$ cat src/rtl/imem_loader_pkg.sv
// Shared definitions for the instruction-memory loader, fetch and decode.
package imem_loader_pkg;
    localparam int INSTR_W = 32;

    typedef enum logic [1:0] {
        ST_IDLE     = 2'd0,
        ST_ASSEMBLE = 2'd1,
        ST_WRITE    = 2'd2,
        ST_DONE     = 2'd3
    } state_t;
endpackage

$ cat src/rtl/imem_loader_if.sv
// Byte-stream input, instruction-memory write port and CPU hold/status for the loader.
interface imem_loader_if #(parameter int ADDR_WIDTH = 6);
    import imem_loader_pkg::*;

    logic                  start;
    logic [ADDR_WIDTH:0]   load_len;
    logic                  in_valid;
    logic [7:0]            in_data;
    logic                  in_ready;
    logic                  imem_we;
    logic [ADDR_WIDTH-1:0] imem_addr;
    logic [INSTR_W-1:0]    imem_wdata;
    logic                  cpu_hold;
    logic                  done;
    logic                  err;

    modport master (
        output start, load_len, in_valid, in_data,
        input  in_ready, imem_we, imem_addr, imem_wdata, cpu_hold, done, err
    );

    modport slave (
        input  start, load_len, in_valid, in_data,
        output in_ready, imem_we, imem_addr, imem_wdata, cpu_hold, done, err
    );
endinterface

$ cat src/rtl/imem_loader_byte_packer.sv
// Big-endian byte-to-word packer: first pushed byte lands in the MSB.
module byte_packer
    import imem_loader_pkg::*;
(
    input  logic               clk,
    input  logic               rst,
    input  logic               clear,
    input  logic               push,
    input  logic [7:0]         byte_in,
    output logic [INSTR_W-1:0] word_nxt,
    output logic               full
);
    logic [1:0]         idx;
    logic [INSTR_W-1:0] word;

    // word_nxt already contains the byte being pushed, so the 4th push can
    // hand a complete word to the loader on the same edge.
    always_comb begin
        word_nxt = word;
        word_nxt[INSTR_W-1-8*idx -: 8] = byte_in;
    end

    assign full = push && (idx == 2'd3);

    always_ff @(posedge clk or posedge rst) begin
        if (rst) begin
            idx  <= 2'd0;
            word <= '0;
        end else if (clear) begin
            idx <= 2'd0;
        end else if (push) begin
            idx  <= idx + 2'd1;
            word <= word_nxt;
        end
    end
endmodule

$ cat src/rtl/imem_loader.sv
// Loads a byte stream into instruction memory from address 0, holding the CPU until complete.
module imem_loader
    import imem_loader_pkg::*;
#(
    parameter int ADDR_WIDTH = 6
) (
    input  logic          Clock,
    input  logic          Reset,
    imem_loader_if.slave  bus
);
    localparam int                  DEPTH   = 2**ADDR_WIDTH;
    localparam logic [ADDR_WIDTH:0] DEPTH_L = (ADDR_WIDTH+1)'(DEPTH);

    state_t              state;
    logic [ADDR_WIDTH:0] len;
    logic [ADDR_WIDTH:0] count;
    logic [INSTR_W-1:0]  pk_word;
    logic                pk_full;
    logic                pk_push;
    logic                pk_clear;

    assign pk_push  = (state == ST_ASSEMBLE) && bus.in_valid && bus.in_ready;
    assign pk_clear = (state != ST_ASSEMBLE);

    byte_packer u_packer (
        .clk      (Clock),
        .rst      (Reset),
        .clear    (pk_clear),
        .push     (pk_push),
        .byte_in  (bus.in_data),
        .word_nxt (pk_word),
        .full     (pk_full)
    );

    always_ff @(posedge Clock or posedge Reset) begin
        if (Reset) begin
            state          <= ST_IDLE;
            bus.in_ready   <= 1'b0;
            bus.imem_we    <= 1'b0;
            bus.imem_addr  <= '0;
            bus.imem_wdata <= '0;
            bus.cpu_hold   <= 1'b1;
            bus.done       <= 1'b0;
            bus.err        <= 1'b0;
            len            <= '0;
            count          <= '0;
        end else begin
            bus.imem_we <= 1'b0;
            case (state)
                ST_IDLE, ST_DONE: begin
                    if (bus.start) begin
                        if (bus.load_len > DEPTH_L) begin
                            bus.err <= 1'b1;
                        end else if (bus.load_len == '0) begin
                            bus.err      <= 1'b0;
                            bus.done     <= 1'b1;
                            bus.cpu_hold <= 1'b0;
                            state        <= ST_DONE;
                        end else begin
                            bus.err       <= 1'b0;
                            bus.done      <= 1'b0;
                            bus.cpu_hold  <= 1'b1;
                            bus.imem_addr <= '0;
                            bus.in_ready  <= 1'b1;
                            count         <= '0;
                            len           <= bus.load_len;
                            state         <= ST_ASSEMBLE;
                        end
                    end
                end
                ST_ASSEMBLE: begin
                    if (pk_full) begin
                        bus.in_ready   <= 1'b0;
                        bus.imem_we    <= 1'b1;
                        bus.imem_wdata <= pk_word;
                        state          <= ST_WRITE;
                    end
                end
                ST_WRITE: begin
                    count <= count + 1'b1;
                    // The address is left on the last word so a full-depth load never wraps.
                    if (count + 1'b1 == len) begin
                        bus.done     <= 1'b1;
                        bus.cpu_hold <= 1'b0;
                        state        <= ST_DONE;
                    end else begin
                        bus.imem_addr <= bus.imem_addr + 1'b1;
                        bus.in_ready  <= 1'b1;
                        state         <= ST_ASSEMBLE;
                    end
                end
                default: state <= ST_IDLE;
            endcase
        end
    end
endmodule

$ cat src/flat_wrapper.sv
// flat-port wrapper written by rule: the top's interface ports become plain ports
module imem_loader_flat import imem_loader_pkg::*;
#(
    parameter int ADDR_WIDTH = 6
)
  (Clock, Reset, bus_start, bus_load_len, bus_in_valid, bus_in_data, bus_in_ready, bus_imem_we, bus_imem_addr, bus_imem_wdata, bus_cpu_hold, bus_done, bus_err);
  imem_loader_if #(.ADDR_WIDTH(ADDR_WIDTH)) bus_i ();
  input  logic Clock;
  input  logic Reset;
  input wire logic [$bits(bus_i.start)-1:0] bus_start;
  input wire logic [$bits(bus_i.load_len)-1:0] bus_load_len;
  input wire logic [$bits(bus_i.in_valid)-1:0] bus_in_valid;
  input wire logic [$bits(bus_i.in_data)-1:0] bus_in_data;
  output wire logic [$bits(bus_i.in_ready)-1:0] bus_in_ready;
  output wire logic [$bits(bus_i.imem_we)-1:0] bus_imem_we;
  output wire logic [$bits(bus_i.imem_addr)-1:0] bus_imem_addr;
  output wire logic [$bits(bus_i.imem_wdata)-1:0] bus_imem_wdata;
  output wire logic [$bits(bus_i.cpu_hold)-1:0] bus_cpu_hold;
  output wire logic [$bits(bus_i.done)-1:0] bus_done;
  output wire logic [$bits(bus_i.err)-1:0] bus_err;
  assign bus_i.start = bus_start;
  assign bus_i.load_len = bus_load_len;
  assign bus_i.in_valid = bus_in_valid;
  assign bus_i.in_data = bus_in_data;
  assign bus_in_ready = bus_i.in_ready;
  assign bus_imem_we = bus_i.imem_we;
  assign bus_imem_addr = bus_i.imem_addr;
  assign bus_imem_wdata = bus_i.imem_wdata;
  assign bus_cpu_hold = bus_i.cpu_hold;
  assign bus_done = bus_i.done;
  assign bus_err = bus_i.err;
  imem_loader #(.ADDR_WIDTH(ADDR_WIDTH)) u_core (.Clock(Clock), .Reset(Reset), .bus(bus_i));
endmodule
$ cat config.mk
export PLATFORM = ihp-sg13g2
export DESIGN_NAME = imem_loader_flat
export DESIGN_NICKNAME = d
export VERILOG_FILES = /design/src/rtl/imem_loader_pkg.sv /design/src/rtl/imem_loader_if.sv /design/src/rtl/imem_loader_byte_packer.sv /design/src/rtl/imem_loader.sv /design/src/flat_wrapper.sv
export SDC_FILE = /design/constraint.sdc
export NUM_CORES = 1
export LEC_CHECK = 0
export ABC_AREA = 1
export BUFFER_PORTS_ARGS = -buffer_cell sg13g2_buf_2
export CORE_ASPECT_RATIO = 0.7
export CORE_MARGIN = 35
export CORE_UTILIZATION = 24
export DETAILED_ROUTE_END_ITERATION = 8
export PLACE_DENSITY = 0.43
export REMOVE_ABC_BUFFERS = 1
export SYNTH_ARGS = -nofsm -noshare
export SYNTH_HDL_FRONTEND = slang
export SYNTH_SLANG_ARGS = --single-unit
export TNS_END_PERCENT = 30
$ cat constraint.sdc
create_clock -name Clock -period 6.15 [get_ports Clock]
set_clock_uncertainty 0.2 [all_clocks]
set_input_delay 1.23 -clock Clock [delete_from_list [all_inputs] [get_ports Clock]]
set_output_delay 1.23 -clock Clock [all_outputs]
set_load 0.01 [all_outputs]
==> out/results.ini, run 1 <==
[worst_setup_path]
critPathLaunchType = primary input
crit_fanout = 8
path_class = primary input to flip-flop
required_ps = 6130
arrival_ps = 2750
crit_path_end_kind = flip-flop

[floorplan]
coreArea_um2 = 32200
initial_utilization_pct = 24.9
fp-row-count = 39
io_pins = 62
taps = 0
die_area_um2 = 64400
fp.dieW_um = 289
die_h_um = 223

[timing]
tightest_slew_ps = 406
finalHoldViolations = 0
drv_fanout = 1
final.setup.tns_ps = 0
max_slew_margin_pct = 83.8
drv_slew = 0
period_needed_ps = 2770
period_share_pct = 45.1
fmax_ghz = 0.361
rsz0062_at_grt = false
setup_violations = 0

[run_status]
outcome = finished with violations
violations = fanout limit

[clock_tree]
cts_setup_buffers = 0
clock_sinks = 93
clk_pin_slew_ps = 30
cts_hold_buf = 0
cts_resized = 0
cts.path.max_buffers = 2
cts_tree = done
clk_latency_ps = 300
cts_buffers = 17
htreeDepth = 4
root_buffer = buf_8

[final_layout]
layout_common_cells = dfrbpq_1 (93), nand2_1 (79), o21ai_1 (78), inv_1 (61), buf_2 (61)
areaGrowthSynthToFinish_pct = 17.5
final_common_cell = dfrbpq_1
layout-drive-gt1-share_pct = 16.9
antenna_cells = 0
fin_cells = 573
fillCellCount = 2176
fin_util_pct = 29.3
layout.nets = 591

[detailed_routing]
vias = 3345
drt_iter0_drc = 121
metal2Wirelength_um = 8160
wl_metal3_um = 8510
antenna_left = 0
viasPerCell = 5.84
wl_metal4_um = 63
routed_wl_um = 16700
drt-pass1-iter-count = 4
drc = 0
routedWlPerCell_um = 29.2

[global_routing]
grt_pass1_vias = 3598
grt.total_usage_pct = 3.54
grt_pass1_wl_um = 25500
antenna_found_initial = 0
grt_max_degree = 17
grt.overflow.total = 0

[logic_synthesis]
yosysSeqAreaShare_pct = 56.8
synthTopCellsByArea = dfrbpq_1 (57%), o21ai_1 (8.8%), mux2_1 (8.1%), nand2_1 (7.1%), nand3_1 (5.1%)
avgSynthCellArea_um2 = 17.1
ys_ff_latch = 93
synth_cell_types = 23
syn_inst = 470
synth.top_cell.area_share_pct = 56.8
yosys_warnings = 1
netlist_area_um2 = 8030
yosysTopAreaCell = dfrbpq_1

[run]
max_cap_viol_count = 0

[power_and_ir_drop]
power_density_nw_per_um2 = 246
ir_drop_uv = 2350
p_leak_nw = 1470

[placement]
gp_congestion = 0.493
io_buffers = 61
hpwlAfterDp_um = 13600
place_inst = 553

[worst_hold_path]
hold_class = flip-flop to flip-flop

worst paths after layout:
check / slack (ps) / to / startpoint / cells after the start
worst max-delay path: 3380 / u_core.bus.imem_wdata[31] / bus_in_valid / 8
worst min-delay path: 90 / u_core.bus.err / u_core.bus.err / 2
worst max register to register: 4030 / u_core.bus.imem_wdata[31] / u_core.state[0] / 9
worst min register to register: 90 / u_core.bus.err / u_core.bus.err / 2
max in group asynchronous: 3520 / u_core.bus.imem_wdata[8] / Reset / 7
min in group asynchronous: 990 / u_core.bus.imem_wdata[21] / Reset / 2
worst max-delay path: stages:
cell	delay [ps]
buf_2	60
inv_1	40
nor3_2	200
inv_1	100
nor2_1	340
buf_1	300
buf_1	270
mux2_1	210
per-stage QoR:
stage	worst slack, ps	instance area, um^2	power, mW	hold slack (ps)
2_1_floorplan	1870	7800	1.53	67.9
3_3_place_gp	3100	8670	1.77	79.2
3_5_place_dp	3040	8670	1.78	89.6
4_1_cts	3360	9430	2.36	94.8
5_1_grt	3200	9430	2.45	114
6_report	3380	9430	2.32	88.0
power by group:
part	total (mW)	switching (mW)	internal (mW)
Sequential	1.21	0.0774	1.13
Combinational	0.535	0.311	0.224
Clock	0.573	0.181	0.390
kinds of logic after synthesis:
family                 synth area share (%)
AO/OA/AOI/OAI                          9.74
flip-flops                             56.8
XOR/XNOR                               1.45
multiplexers                           8.14
buffers and inverters                  7.08
AND/OR/NAND/NOR                        16.8
cell type report:
cell class	instances	area, um^2	share of cell area [%]
Clock buffer	17	749	7.94
Clock inverter	3	16.3	0.173
Timing Repair Buffer	104	865	9.17
Sequential cell	93	4560	48.3
Multi-Input combinational cell	294	2900	30.8
Inverter	62	345	3.65
metal layers:
metal | global-route usage (%) | share of wire (%) | vias to the layer above
Metal1 | - | - | 1815
Metal2 | 7.65 | 49 | 1514
Metal3 | 6.60 | 51 | 16
Metal4 | 0 | 0.38 | 0
Metal5 | 0 | 0 | -
cells in the mapped netlist, drive strengths merged:
master and number:
mux2 36, nand4 2, nand2b 3, o21ai 78, nand3 45, buf 21
nand2 86, nor2 23, inv 62, dfrbpq 93, nor3 3, a21oi 7
xor2 2, a22oi 1, xnor2 6, nor2b 2
state kept, by name (all words and copies together) (netlist names):
| signal | cells |
|---|---|
| u_core.bus.done | 1 |
| u_core.bus.in_ready | 1 |
| u_core.len | 7 |
| u_core.bus.cpu_hold | 1 |
| u_core.u_packer.idx | 2 |
| u_core.bus.err | 1 |
| u_core.bus.imem_we | 1 |
| u_core.bus.imem_wdata | 32 |
| u_core.u_packer.word | 32 |
| u_core.count | 7 |
| u_core.bus.imem_addr | 6 |
| u_core.state | 2 |
Note: power is estimated with default switching activity, not from simulation.
==> inputs of run 2 (changes only) <==
--- a/config.mk
+++ b/config.mk
@@ -11,7 +11,7 @@
 export CORE_MARGIN = 35
 export CORE_UTILIZATION = 24
 export DETAILED_ROUTE_END_ITERATION = 8
-export PLACE_DENSITY = 0.43
+export PLACE_DENSITY = 0.44
 export REMOVE_ABC_BUFFERS = 1
 export SYNTH_ARGS = -nofsm -noshare
 export SYNTH_HDL_FRONTEND = slang
==> constraint.sdc (replaced) <==
create_clock -name Clock -period 2.4 [get_ports Clock]
set_clock_uncertainty 0.2 [all_clocks]
set_input_delay 0.48 -clock Clock [delete_from_list [all_inputs] [get_ports Clock]]
set_output_delay 0.48 -clock Clock [all_outputs]
set_load 0.01 [all_outputs]
==> run 2 against run 1 <==
Compared with the run above: the flow still finishes with violations (fanout limit); global-route usage grew 0.051 points; combinational power grew to 2.6 times the previous value; routed wire length grew 1.9%; largest cell class unchanged; largest power group unchanged.
==> out/results.ini, run 2 (synthesis results as in run 1) <==
[worst_setup_path]
worstPathCellList = nor2_2, inv_1, nor3_2, inv_1, nor2_1, buf_2, buf_1, mux2_1
arrival_ps = 1810  ; -940 ps
required_ps = 2380  ; -3750 ps
cpMostUsedCell = inv_1
crit_fanout = 8  ; unchanged
crit_path_end_kind = flip-flop
crit_family = buffers and inverters
critPathLaunchType = flip-flop
cpMaxStageDelayCell = buf_1
slowest_delay_ps = 240  ; -100 ps
path_buf_inv = 4  ; -1
path_class = flip-flop to flip-flop

[timing]
max_slew_margin_pct = 84.4  ; +0.54 points
final.setup.tns_ps = 0  ; unchanged
finalHoldViolations = 0  ; unchanged
tightest_slew_ps = 392  ; -13.5 ps
final.setup.worst_slack_ps = 567  ; -2810 ps
period_share_pct = 76.4
rsz0062_at_grt = false
holdWs_ps = 92.5  ; +4.51 ps
drv_fanout = 1  ; unchanged
period_needed_ps = 1830
drv_slew = 0  ; unchanged
setup_violations = 0  ; unchanged
fmax_ghz = 0.546

[detailed_routing]
antenna_left = 0  ; unchanged
viasPerCell = 5.86  ; +0.37%
routed_wl_um = 17000  ; +1.9%
drt-pass1-iter-count = 4  ; unchanged
routedWlPerCell_um = 29.6  ; +1.3%
drc = 0  ; unchanged
drt_iter0_drc = 104  ; -14%
vias = 3375  ; +0.90%

[final_layout]
regArea_um2 = 4560  ; unchanged
final_common_cell = dfrbpq_1
multi_input_area_um2 = 2900  ; unchanged
layout.nets = 594  ; +0.51%
areaGrowthSynthToFinish_pct = 17.8
antenna_cells = 0  ; unchanged
layout-drive-gt1-share_pct = 17.0  ; +0.085 points
largestRegisters = u_core.bus.imem_wdata x32, u_core.u_packer.word x32
fin_cells = 576  ; +0.52%
layout_common_cells = dfrbpq_1 (93), nand2_1 (79), o21ai_1 (78), buf_2 (62), inv_1 (61)
fin_util_pct = 29.4  ; +0.073 points
fillCellCount = 2163  ; -0.60%
fin_area_um2 = 9460  ; +0.25%

[clock_tree]
cts_tree = done
cts_setup_buffers = 0  ; unchanged
clk_pin_slew_ps = 30  ; about the same
cts_resized = 0  ; unchanged
cts.path.max_buffers = 2  ; unchanged
cts_hold_buf = 0  ; unchanged
htreeDepth = 4  ; unchanged
clk_latency_ps = 300  ; about the same
clock_sinks = 93  ; unchanged
root_buffer = buf_8
cts_buffers = 17  ; unchanged

[global_routing]
grt.total_usage_pct = 3.59  ; +0.051 points
antenna_found_initial = 0  ; unchanged
grt.overflow.total = 0  ; unchanged
grt_pass1_wl_um = 25900  ; +1.5%
grt_pass1_vias = 3747  ; +4.1%
grt_max_degree = 17  ; unchanged

[run]
max_cap_viol_count = 0  ; unchanged

[placement]
gp_congestion = 0.491  ; -0.41%
place_ws_ps = 398  ; -2640 ps
hpwlAfterDp_um = 13600  ; +0.34%
postPlaceCellArea_um2 = 8690  ; +0.27%
place_inst = 556  ; +0.54%
io_buffers = 61  ; unchanged

[run_status]
outcome = finished with violations
violations = fanout limit

[floorplan]
taps = 0  ; unchanged
die_area_um2 = 64400  ; unchanged
fp-row-count = 39  ; unchanged
io_pins = 62  ; unchanged
initial_utilization_pct = 24.9  ; unchanged
coreArea_um2 = 32200  ; unchanged
die_h_um = 223  ; unchanged
fp.dieW_um = 289  ; unchanged

[power_and_ir_drop]
swShare_pct = 25.0  ; +0.47 points
p_comb_share_pct = 23.3  ; +0.2 points
p_leak_nw = 1470  ; about the same
power_mw = 5.98  ; +160%
seq_power_share_pct = 51.8  ; -0.4 points
power_density_nw_per_um2 = 632  ; +160%
ir_drop_uv = 3480  ; +48%
power_switching_mw = 1.50  ; +160%
p_clk_share_pct = 24.9  ; +0.2 points
internal_power_mw = 4.48  ; +160%

[worst_hold_path]
hold_class = flip-flop to flip-flop

## run 2: cell count changes in the layout (fill, tap and decap cells not counted)
cell,before,now
buf_2,61,62
buf_1,43,45
## run 2: final cells by class
class,count,share of cell area [%]
sequential,93,48.2
clock inverter,3,0.173
timing repair buffer,107,9.40
multi-input combinational,294,30.7
inverter,62,3.64
clock buffer,17,7.92
## run 2: worst min-delay path: cells and delay by family (launching register included)
family	cells	cell delay (ps)
flops	1	180
compound gates	1	50
simple gates	1	30
## run 2: metal layers
| layer | share of wire [%] | vias to the layer above | GRT usage, % | wire length [um] |
|---|---|---|---|---|
| Metal5 | 0 | - | 0 | 0 |
| Metal4 | 0.25 | 0 | 0 | 43 |
| Metal3 | 51 | 11 | 6.77 | 8660 |
| Metal2 | 49 | 1545 | 7.67 | 8340 |
| Metal1 | - | 1819 | - | - |
## run 2: final timing paths
path,start,endpoint,slack [ps],depth (start not counted)
worst max-delay path,u_core.state[1],u_core.bus.imem_wdata[1],570,8
worst min-delay path,u_core.bus.err,u_core.bus.err,90,2
worst max register to register,u_core.state[1],u_core.bus.imem_wdata[1],570,8
worst min register to register,u_core.bus.err,u_core.bus.err,90,2
max in group asynchronous,Reset,u_core.bus.imem_wdata[29],1120,4
min in group asynchronous,Reset,u_core.bus.cpu_hold,340,2
## run 2: power by group through the flow
| stage | registers (mW) | clock network, mW | logic (mW) |
|---|---|---|---|
| 5_1_grt | 3.15 | 1.57 | 1.60 |
| 6_report | 3.10 | 1.49 | 1.39 |
| 2_1_floorplan | 3.16 | 0 | 0.771 |
| 3_3_place_gp | 3.12 | 0 | 1.42 |
| 3_5_place_dp | 3.13 | 0 | 1.43 |
| 4_1_cts | 3.11 | 1.51 | 1.45 |
